$ cat config.mk
export PLATFORM = ihp-sg13g2
export DESIGN_NAME = sdram_rq_rnd
export DESIGN_NICKNAME = d
export VERILOG_FILES = /design/src/rtl/sdram_rq_rnd_pkg.sv /design/src/rtl/sdram_rq_rnd_lfsr16.sv /design/src/rtl/sdram_rq_rnd.sv
export SDC_FILE = /design/constraint.sdc
export NUM_CORES = 1
export LEC_CHECK = 0
export ABC_AREA = 1
export CAP_MARGIN = 20
export CORE_UTILIZATION = 55
export DETAILED_ROUTE_END_ITERATION = 7
export DONT_BUFFER_PORTS = 1
export PLACE_DENSITY = 0.72
export SLEW_MARGIN = 20
export SYNTH_ARGS = -nofsm -noshare
export SYNTH_HDL_FRONTEND = slang
export SYNTH_SLANG_ARGS = --single-unit
$ cat constraint.sdc
create_clock -name clk -period 5.4 [get_ports clk]
set_input_delay 1.62 -clock clk [delete_from_list [all_inputs] [get_ports clk]]
set_output_delay 1.62 -clock clk [all_outputs]
set_load 0.02 [all_outputs]
$ cat src/rtl/sdram_rq_rnd_pkg.sv
// Shared constants for the SDRAM request slot with embedded LFSR.
package sdram_rq_rnd_pkg;

    localparam int unsigned SDRAM_AW   = 22;
    localparam logic [15:0] LFSR_SEED  = 16'hACE1;

    // One Fibonacci step of x^16+x^15+x^13+x^4+1
    function automatic logic [15:0] lfsr_next(input logic [15:0] cur);
        return {cur[14:0], cur[15] ^ cur[14] ^ cur[12] ^ cur[3]};
    endfunction

endpackage

$ cat src/rtl/sdram_rq_rnd_lfsr16.sv
// Free-running 16-bit Fibonacci LFSR, advances only when adv is high.
module lfsr16
    import sdram_rq_rnd_pkg::*;
(
    input  logic        clk,
    input  logic        rst_n,
    input  logic        adv,
    output logic [15:0] lfsr
);

    // Shift register: load seed on reset, step on adv, hold otherwise
    always_ff @(posedge clk or negedge rst_n) begin
        if (!rst_n) begin
            lfsr <= LFSR_SEED;
        end else if (adv) begin
            lfsr <= lfsr_next(lfsr);
        end
    end

endmodule

$ cat src/rtl/sdram_rq_rnd.sv
// Per-slot SDRAM request front-end: turns addr/addr_ok into a one-shot
// request, captures returned data and provides a pseudo-random source.
module sdram_rq_rnd
    import sdram_rq_rnd_pkg::*;
#(
    parameter int unsigned AW = 22,
    parameter int unsigned DW = 16
) (
    input  logic                clk,
    input  logic                rst_n,
    input  logic [AW-1:0]       addr,
    input  logic [21:0]         offset,
    input  logic                addr_ok,
    input  logic                wrin,
    input  logic [31:0]         din,
    input  logic                din_ok,
    input  logic                we,
    input  logic                adv,
    output logic                req,
    output logic                req_rnw,
    output logic                data_ok,
    output logic [21:0]         sdram_addr,
    output logic [DW-1:0]       wrdata,
    output logic [DW-1:0]       dout,
    output logic [15:0]         lfsr
);

    logic                last_ok;
    logic [AW-1:0]       last_addr;
    logic                start;
    logic [SDRAM_AW-1:0] addr_ext;
    logic [DW-1:0]       din_slice;
    logic                unused_bits;

    // Zero-extend the client address and add the slot base (wraps at 2^22)
    always_comb begin
        addr_ext = '0;
        addr_ext[AW-1:0] = addr;
        sdram_addr = addr_ext + offset;
    end

    // A new access begins on addr_ok rising or on an address change while valid
    always_comb begin
        start = addr_ok && (!last_ok || (addr != last_addr));
    end

    // Pick the part of the SDRAM bus the client cares about
    generate
        if (DW == 32) begin : g_dw32
            always_comb din_slice = din;
        end else if (DW == 16) begin : g_dw16
            always_comb din_slice = din[15:0];
        end else begin : g_dw8
            always_comb din_slice = addr[0] ? din[15:8] : din[7:0];
        end
    endgenerate

    // Not every bus bit is consumed for every DW setting
    assign unused_bits = ^{din, addr};

    assign wrdata = dout;

    // Request/data handshake; later assignments deliberately override earlier ones
    always_ff @(posedge clk or negedge rst_n) begin
        if (!rst_n) begin
            req       <= 1'b0;
            req_rnw   <= 1'b1;
            data_ok   <= 1'b0;
            dout      <= '0;
            last_ok   <= 1'b0;
            last_addr <= '0;
        end else begin
            last_ok   <= addr_ok;
            last_addr <= addr;
            if (we) begin
                req <= 1'b0;
                if (din_ok) begin
                    data_ok <= 1'b1;
                    dout    <= din_slice;
                end
            end
            if (!addr_ok) begin
                req     <= 1'b0;
                data_ok <= 1'b0;
            end
            if (start) begin
                req     <= 1'b1;
                req_rnw <= ~wrin;
                data_ok <= 1'b0;
            end
        end
    end

    lfsr16 u_lfsr (
        .clk   (clk),
        .rst_n (rst_n),
        .adv   (adv),
        .lfsr  (lfsr)
    );

endmodule

==> run_results.csv, run 1 <==
group,metric,value,unit
clock_tree,htree_num_levels,4,
clock_tree,cts-hold-fix-buffers,0,
grt,overflow,0,
synthesis,avgSynthCellArea,14.90,um2
routing,routed_wl,10250,um
synthesis,synth.distinct_cells,24,
floorplan,core-area,0.01005,mm2
timing,slew_headroom,90.79,%
setup_path,cp-start-kind,"input port",
setup_path,worstPathMaxFanout,2,
layout,n_antenna_cell,0,
setup_path,path_class,"in -> out",
place,port_buffers,0,
synthesis,ys_seq_area_share,48.91,%
floorplan,die_area,0.01898,mm2
layout,fin_nets,474,
synthesis,netlist_area,0.005810,mm2
grt,grt_pass1_vias,2307,
setup_path,path_cells,"nand2_2 -> o21ai_1 -> nand2_1 -> nand2_2 -> nand2_2 -> nand2b_2 -> nand3_1 -> nand2_1 -> nand3_1 -> nand2_1 -> nand3_1 -> nand2_1 -> nand3_1 -> nand2_2 -> nand2_2 -> nand2_2 -> nand2_2 -> nand2_2 -> nand3_1 -> nand2_1 -> nand2_1 -> xnor2_1",
setup_path,cp_top_family,"simple AND/OR/NAND/NOR gates",
clock_tree,cts_buffers,17,
timing,fmax,204.7,MHz
clock_tree,clk_pin_slew,0.03,ns
routing,wl_per_cell,25.95,um
setup_path,slowest_delay,0.19,ns
grt,grt_start_max_net_pins,59,
floorplan,start_util,57.82,%
synthesis,yosys_warnings,1,
synthesis,synth.area.top_cells,"dfrbpq_1, nand2_1, mux2_1",
timing,rsz0062_at_grt,"no",
timing,hold_viol,0,
status,violations,"max-fanout violations",
setup_path,path_common_cell,"nand2_2",
routing,drc,0,
worst_hold_path,hold_path_class,"reg -> reg",
synthesis,synthCells,390,
timing,final_max_slew_viol_count,0,
timing,finalSetupViolCount,0,
floorplan,nWellTaps,0,
floorplan,ioPinCount,156,
place,place_hpwl,8313,um
setup_path,path_buf_inv,0,
clock_tree,cts_tree,"built",
power_and_ir_drop,p_leak,286.8,nW
clock_tree,cts_setup_buffers,0,
grt,grt_pass1_wl,15650,um
layout,fin_area,0.006104,mm2
layout,drive_gt1_share,8.101,%
place,place_congestion,0.5251,
timing,fin_crit_sh,90.47,%
setup_path,cp.required,3.78,ns
status,outcome,"complete, but fails checks",
clock_tree,ctsResizeCount,0,
timing,drv_fanout,1,
synthesis,synth_top_area_cell,"dfrbpq_1",
floorplan,die_x,137.8,um
clock_tree,clock_latency,0.33,ns
layout,areaGrowthSynthToFinish,5.059,%
timing,timing.setup.tns,0,ns
floorplan,die_height,137.8,um
job,maxCapViolations,0,
layout,fillCellCount,500,
power_and_ir_drop,p_per_area,191.5,mW/mm2
timing,skew,0.004012,ns
synthesis,synth_top_cell_area_share,48.91,%
timing,period_minus_slack,4.885,ns
place,dpl_cell_area,0.005679,mm2
synthesis,syn-num-nets,473,
clock_tree,root_buffer,"buf_4",
timing,max_slew.worst_pin.slew,0.2309,ns
routing,first_iter_violations,93,
clock_tree,clock_path_buffers,2,
routing,first_pass_iters,4,
power_and_ir_drop,ir_drop,1549,uV
routing,viasPerCell,5.853,
clock_tree,clkSinkCount,58,
floorplan,rows,26,
grt,antenna_found_initial,0,
setup_path,cp_slowest_cell,"xnor2_1",
routing,vias,2312,
synthesis,ys_seq_elements,58,
routing,antenna_left,0,
setup_path,end_kind,"primary output",
grt,grtUsageTotal,7.473,%
setup_path,arrival,3.27,ns
==> power breakdown <==
part	total, mW	switching (mW)	internal [mW]
clock network	0.352	0.126	0.226
registers	0.690	0.0549	0.635
logic	0.127	0.0762	0.0507
total	1.17	0.257	0.912
==> logic make-up (layout without fill, tap and decap cells) <==
logic type,after synthesis,in the layout,synth area share (%)
multiplexers,18,18,5.621
XOR/XNOR,28,28,6.996
buffers and inverters,68,73,6.996
AND/OR/NAND/NOR,184,184,25.92
flip-flops,58,58,48.91
AO/OA/AOI/OAI,34,34,5.559
==> stage by stage <==
step / std cells / utilization [%] / power, mW / hold slack (ns) / worst slack (ns)
after floorplan: 390 / - / 0.8042 / 0.2478 / 0.7512
after global placement: 372 / 56.52 / 0.8210 / 0.2518 / 0.5370
after detailed placement: 372 / 56.52 / 0.8246 / 0.2646 / 0.4964
after CTS: 395 / 60.74 / 1.177 / 0.2657 / 0.4904
after global routing: 395 / 60.74 / 1.213 / 0.2777 / 0.3096
final: 395 / 60.74 / 1.169 / 0.2632 / 0.5148
==> final timing paths <==
path	startpoint	end	depth (start not counted)	slack [ns]
max reg2reg	last_addr[14]	req_rnw	9	4.29
min	u_lfsr.lfsr[11]	u_lfsr.lfsr[12]	1	0.26
max in group asynchronous	rst_n	dout[1]	0	3.96
min reg2reg	u_lfsr.lfsr[11]	u_lfsr.lfsr[12]	1	0.26
min in group asynchronous	rst_n	last_addr[8]	0	1.39
max	offset[0]	sdram_addr[21]	22	0.51
==> Yosys cell counts (all sizes together) <==
master,n
a21o,1
a21oi,24
a221oi,2
and2,1
buf,20
dfrbpq,58
inv,48
mux2,18
nand2,89
nand2b,12
nand3,10
nand3b,2
nand4,4
nor2,42
nor2b,12
nor3,1
nor4,5
o21ai,7
or2,6
xnor2,17
xor2,11
==> layout make-up <==
class,instances,area [um2],area share [%]
sequential,58,2841,46.55
multi-input combinational,264,2562,41.97
clock buffer,17,391.9,6.421
inverter,48,261.3,4.281
clock inverter,6,32.66,0.5351
timing repair buffer,2,14.52,0.2378
==> metal layers <==
metal | track usage, % | vias up | wire, um
Metal1 | - | 1262 | -
Metal5 | 0 | - | 0
Metal3 | 11.48 | 26 | 4519
Metal2 | 19.38 | 1024 | 5648
Metal4 | 0.02438 | 0 | 81
==> sequential cells by signal, indices dropped and copies added (netlist names) <==
signal,flops
last_ok,1
req,1
last_addr,22
data_ok,1
u_lfsr.lfsr,16
dout,16
req_rnw,1
==> cell usage in the layout (no fill, tap or decap) <==
cell type / n
a21o_1: 1
a21oi_1: 24
a221oi_1: 2
and2_1: 1
buf_1: 2
buf_4: 1
buf_8: 16
dfrbpq_1: 58
inv_1: 54
mux2_1: 18
nand2_1: 78
nand2_2: 11
nand2b_1: 11
nand2b_2: 1
nand3_1: 10
nand3b_1: 2
nand4_1: 4
nor2_1: 42
nor2b_1: 12
nor3_1: 1
nor4_1: 5
o21ai_1: 7
or2_1: 3
or2_2: 3
xnor2_1: 17
xor2_1: 11
==> worst reg2reg max path, stage by stage, from the launching register on <==
cell	delay, ns
dfrbpq_1	0.16
inv_1	0.04
nor2_1	0.04
nor4_1	0.15
nand4_1	0.15
nor2_1	0.09
nand3b_1	0.15
nand2_1	0.10
nor2_1	0.05
a21oi_1	0.06
Note: power is estimated with default switching activity, not from simulation.
==> run 2: changes to the inputs <==
Settings changed: CORE_UTILIZATION 55 to 60, PLACE_DENSITY 0.72 to 0.78.
==> run 2 against run 1 <==
  * The flow still finishes with violations (max-fanout violations)
  * Core utilization grew 5.2 points
  * Die area down 6.3%
  * First-iteration DRC count increased by 74%
  * Sequential share of layout area stayed put
  * Cell count unchanged
  * Clock power down 2%
  * Count of clock-buffer cells in the layout is the same
  * Total power is 0.38% lower
  * Clock skew is 0.0024 ns lower
  * Critical path type unchanged
  * Largest cell class unchanged
==> run_results.csv, run 2 (synthesis results as in run 1) <==
group,metric,value,unit
routing,viasPerCell,5.825,
routing,vias,2301,
layout,fin_nets,474,
place,dpl.cell_count,372,
layout,largestRegisters,"last_addr (22), dout (16), u_lfsr.lfsr (16)",
routing,first_pass_iters,4,
setup_path,cp-start-kind,"input port",
grt,grt_start_max_net_pins,59,
timing,skew,0.001661,ns
timing,timing.setup.tns,0,ns
routing,metal4_length,64,um
power_and_ir_drop,p_leak,233.7,nW
layout,utilization,65.96,%
clock_tree,cts-hold-fix-buffers,0,
status,violations,"max-fanout violations",
layout,fillCellCount,452,
setup_path,path_cells,"nand2_2 -> o21ai_1 -> nand2_1 -> nand2_2 -> nand2_2 -> nand2b_2 -> nand3_1 -> nand2_1 -> nand3_1 -> nand2_1 -> nand3_1 -> nand2_1 -> nand3_1 -> nand2_2 -> nand2_2 -> nand2_2 -> nand2_2 -> nand2_2 -> nand3_1 -> nand2_1 -> nand2_1 -> xnor2_1",
clock_tree,ctsResizeCount,0,
place,port_buffers,0,
setup_path,arrival,3.29,ns
floorplan,nWellTaps,0,
timing,fin_crit_sh,90.91,%
clock_tree,cts_buffers,17,
setup_path,cp.required,3.78,ns
timing,finalSetupViolCount,0,
floorplan,die_x,133.4,um
grt,grt_pass1_wl,15600,um
place,place_congestion,0.5023,
routing,wl_per_cell,25.86,um
clock_tree,clock_path_buffers,2,
routing,drc,0,
setup_path,end_kind,"primary output",
floorplan,core-area,0.009253,mm2
grt,overflow,0,
clock_tree,clkSinkCount,58,
floorplan,die_height,133.4,um
clock_tree,clk_pin_slew,0.03,ns
setup_path,cp_slowest_cell,"xnor2_1",
worst_hold_path,whs_path_depth,1,
clock_tree,cts_setup_buffers,0,
layout,largest_reg_flops,22,
floorplan,start_util,62.78,%
layout,finalNonFillerCells,395,
timing,fmax,203.7,MHz
layout,final_common_cell,"nand2_1",
grt,grt_pass1_vias,2351,
power_and_ir_drop,ir_drop,2338,uV
layout,drive_gt1_share,8.101,%
setup_path,r2r_cells,9,
grt,antenna_found_initial,0,
grt,grtUsageTotal,8.065,%
timing,period_minus_slack,4.909,ns
clock_tree,htree_num_levels,4,
status,outcome,"complete, but fails checks",
floorplan,die_area,0.01780,mm2
place,dp_slack,0.4772,ns
layout,n_antenna_cell,0,
setup_path,path_common_cell,"nand2_2",
place,place_hpwl,8319,um
floorplan,ioPinCount,156,
clock_tree,clock_latency,0.32,ns
clock_tree,root_buffer,"buf_4",
setup_path,slowest_delay,0.19,ns
timing,final_max_slew_viol_count,0,
floorplan,rows,25,
layout,final_cell_mix,"nand2_1, dfrbpq_1, inv_1, nor2_1, a21oi_1",
timing,worst_slack,0.4911,ns
setup_path,worstPathMaxFanout,2,
layout,areaGrowthSynthToFinish,5.059,%
routing,antenna_left,0,
clock_tree,cts_tree,"built",
timing,rsz0062_at_grt,"no",
power_and_ir_drop,p_per_area,190.8,mW/mm2
routing,wl_metal3,4497,um
timing,drv_fanout,1,
worst_hold_path,hold_path_class,"reg -> reg",
setup_path,path_class,"in -> out",
timing,slew_headroom,91.03,%
routing,first_iter_violations,162,
routing,routed_wl,10210,um
job,maxCapViolations,0,
routing,routedLengthmetal2,5652,um
layout,top_register,"last_addr",
timing,max_slew.worst_pin.slew,0.2250,ns
timing,hold_viol,0,
==> run 2: power by group <==
group          internal, mW  switching, mW  total [mW]
combinational        0.0507         0.0772       0.128
clock                 0.226          0.121       0.346
sequential            0.635         0.0552       0.690
total                 0.911          0.253        1.16
==> run 2: path summary, 6_finish.rpt <==
kind	start	endpoint	slack, ns
setup / recovery	offset[0]	sdram_addr[21]	0.49
hold / removal	u_lfsr.lfsr[7]	u_lfsr.lfsr[8]	0.27
setup reg to reg	last_addr[14]	req_rnw	4.33
hold reg to reg	u_lfsr.lfsr[7]	u_lfsr.lfsr[8]	0.27
max in group asynchronous	rst_n	dout[7]	3.95
min in group asynchronous	rst_n	last_addr[5]	1.40
==> run 2: stage by stage <==
step           hold WS [ns]  instance area [um2]  power [mW]
2_1_floorplan        0.2478                 5810      0.8042
3_3_place_gp         0.2501                 5679      0.8202
3_5_place_dp         0.2667                 5679      0.8254
4_1_cts              0.2729                 6104       1.176
5_1_grt              0.2866                 6104       1.211
6_report             0.2749                 6104       1.164
==> run 2: critical path, delay by kind of cell <==
| family | cells | cell delay, ns |
|---|---|---|
| xor+xnor | 1 | 0.19 |
| simple gates | 20 | 1.37 |
| compound gates | 1 | 0.13 |
==> run 2: metal layers <==
metal	part of all wire [%]	GRT usage (%)
Metal2	55	20.92
Metal3	44	12.37
Metal4	0.63	0
Metal5	0	0
==> run 2: cell type report <==
cell class | instances | area (um2) | share of cell area, %
sequential | 58 | 2841 | 46.55
multi-input combinational | 264 | 2562 | 41.97
clock buffer | 17 | 391.9 | 6.421
inverter | 48 | 261.3 | 4.281
clock inverter | 6 | 32.66 | 0.5351
timing repair buffer | 2 | 14.52 | 0.2378
==> run 3: changes to the inputs <==
Settings changed: CELL_PAD_IN_SITES_DETAIL_PLACEMENT from default to 1, CELL_PAD_IN_SITES_GLOBAL_PLACEMENT from default to 2, CORE_UTILIZATION 60 to 37, PLACE_DENSITY 0.78 to 0.8.
Clock period 5.4 ns to 5.6 ns, I/O delays scaled along.
==> run 3 against run 2 <==
  * Critical path type unchanged
  * Hold slack lost 0.010 ns
  * The run still ends with max-fanout violations unresolved
  * Global-route usage shrank 1.9 points
  * Largest power group unchanged
  * Sequential cell count is the same
==> run_results.csv, run 3 (synthesis results as in run 1) <==
group,metric,value,unit
worst_hold_path,holdCritStartpoint,"u_lfsr.lfsr[11]",
timing,skew,0.006713,ns
routing,antenna_left,0,
layout,areaGrowthSynthToFinish,5.059,%
power_and_ir_drop,power.switching,254.6,uW
setup_path,arrival,3.39,ns
timing,final_max_slew_viol_count,0,
setup_path,path_class,"in -> out",
power_and_ir_drop,power_frac_seq,58.7,%
clock_tree,cts_setup_buffers,0,
grt,grt_pass1_wl,17660,um
power_and_ir_drop,switching_share,22.45,%
layout,seqCellArea,0.002841,mm2
layout,largestRegisters,"last_addr (22), dout (16), u_lfsr.lfsr (16)",
power_and_ir_drop,combPwrFrac,11.1,%
grt,antenna_found_initial,0,
layout,final_cell_mix,"nand2_1, dfrbpq_1, inv_1, nor2_1, a21oi_1",
power_and_ir_drop,ir_drop,2020,uV
routing,routedLengthmetal2,6439,um
grt,overflow,0,
routing,vias,2346,
floorplan,rows,32,
setup_path,cp-start-kind,"input port",
place,place_congestion,0.5180,
timing,worst_slack,0.5260,ns
setup_path,path_buf_inv,0,
grt,grt_start_max_net_pins,59,
layout,multi_input_area,0.002562,mm2
routing,viasPerCell,5.939,
routing,wl_metal3,5224,um
place,place_hpwl,9370,um
clock_tree,root_buffer,"buf_4",
timing,rsz0062_at_grt,"no",
setup_path,critical_path.startpoint,"offset[0]",
power_and_ir_drop,power_frac_clock,30.2,%
timing,drv_fanout,1,
floorplan,ioPinCount,156,
setup_path,cp.required,3.92,ns
power_and_ir_drop,p_per_area,185.8,mW/mm2
floorplan,die_height,160.3,um
routing,first_pass_iters,4,
setup_path,path_cells,"nand2_2 -> o21ai_1 -> nand2_1 -> nand2_2 -> nand2_2 -> nand2b_2 -> nand3_1 -> nand2_1 -> nand3_1 -> nand2_1 -> nand3_1 -> nand2_1 -> nand3_1 -> nand2_2 -> nand2_2 -> nand2_2 -> nand2_2 -> nand2_2 -> nand3_1 -> nand2_1 -> nand2_1 -> xnor2_1",
layout,top_register,"last_addr",
clock_tree,cts-hold-fix-buffers,0,
layout,drive_gt1_share,8.101,%
routing,wl_per_cell,29.60,um
setup_path,slowest_delay,0.19,ns
clock_tree,clock_latency,0.33,ns
place,port_buffers,0,
floorplan,core-area,0.01510,mm2
status,outcome,"complete, but fails checks",
clock_tree,ctsResizeCount,0,
layout,n_antenna_cell,0,
layout,utilization,40.43,%
timing,max_slew.worst_pin.slew,0.2343,ns
clock_tree,clk_pin_slew,0.03,ns
timing,hold_viol,0,
power_and_ir_drop,total_power,1.134,mW
timing,period_minus_slack,5.074,ns
clock_tree,cts_buffers,17,
clock_tree,clock_path_buffers,2,
floorplan,die_x,160.3,um
timing,slew_headroom,90.66,%
layout,fillCellCount,1031,
setup_path,cp_top_family,"simple AND/OR/NAND/NOR gates",
worst_hold_path,hold_path_class,"reg -> reg",
floorplan,nWellTaps,0,
setup_path,path_common_cell,"nand2_2",
timing,fmax,197.1,MHz
power_and_ir_drop,p_int,878.8,uW
floorplan,die_area,0.02570,mm2
clock_tree,clkSinkCount,58,
routing,first_iter_violations,84,
place,dp_slack,0.4900,ns
routing,routed.top_layer,"Metal4",
clock_tree,htree_num_levels,4,
power_and_ir_drop,p_leak,565.3,nW
setup_path,end_kind,"primary output",
timing,timing.setup.tns,0,ns
routing,routed_wl,11690,um
routing,drc,0,
setup_path,r2r-start,"last_addr[14]",
routing,metal4_length,26,um
grt,grtUsageTotal,6.171,%
setup_path,worstPathMaxFanout,2,
layout,finalNonFillerCells,395,
timing,fin_crit_sh,90.61,%
timing,finalSetupViolCount,0,
setup_path,cp_slowest_cell,"xnor2_1",
floorplan,start_util,38.49,%
layout,final_common_cell,"nand2_1",
layout,fin_nets,474,
grt,grt_pass1_vias,2489,
job,maxCapViolations,0,
status,violations,"max-fanout violations",
place,dpl.cell_count,372,
layout,largest_reg_flops,22,
clock_tree,cts_tree,"built",
## run 3: worst paths after layout
check / to / cells past startpoint / slack, ns
max: sdram_addr[21] / 22 / 0.53
min: u_lfsr.lfsr[12] / 1 / 0.26
max in group asynchronous: last_addr[20] / 0 / 4.10
max reg2reg: req_rnw / 9 / 4.48
min in group asynchronous: u_lfsr.lfsr[0] / 0 / 1.45
min reg2reg: u_lfsr.lfsr[12] / 1 / 0.26
## run 3: cell type report
cell class              count  area share, %
clock buffers              17          6.421
clock inverters             6         0.5351
inverters                  48          4.281
multi-input cells         264          41.97
flip-flops and latches     58          46.55
repair buffers              2         0.2378
## run 3: per-stage QoR
step                      hold WS [ns]  instance area (um2)
after floorplan                 0.2478                 5810
after global placement          0.2585                 5679
after detailed placement        0.2572                 5679
after CTS                       0.2655                 6104
after global routing            0.2600                 6104
final                           0.2646                 6104
## run 3: power by group through the flow
stage,sequential (mW),clock (mW),combinational [mW]
after floorplan,0.651,0,0.125
after global placement,0.671,0,0.124
after detailed placement,0.672,0,0.127
after CTS,0.668,0.349,0.129
after global routing,0.672,0.365,0.142
final,0.666,0.343,0.125
## run 3: layer usage
metal   up-vias  track usage (%)
Metal5        -                0
Metal3       12            9.666
Metal4        0          0.01764
Metal1     1262                -
Metal2     1072            15.71
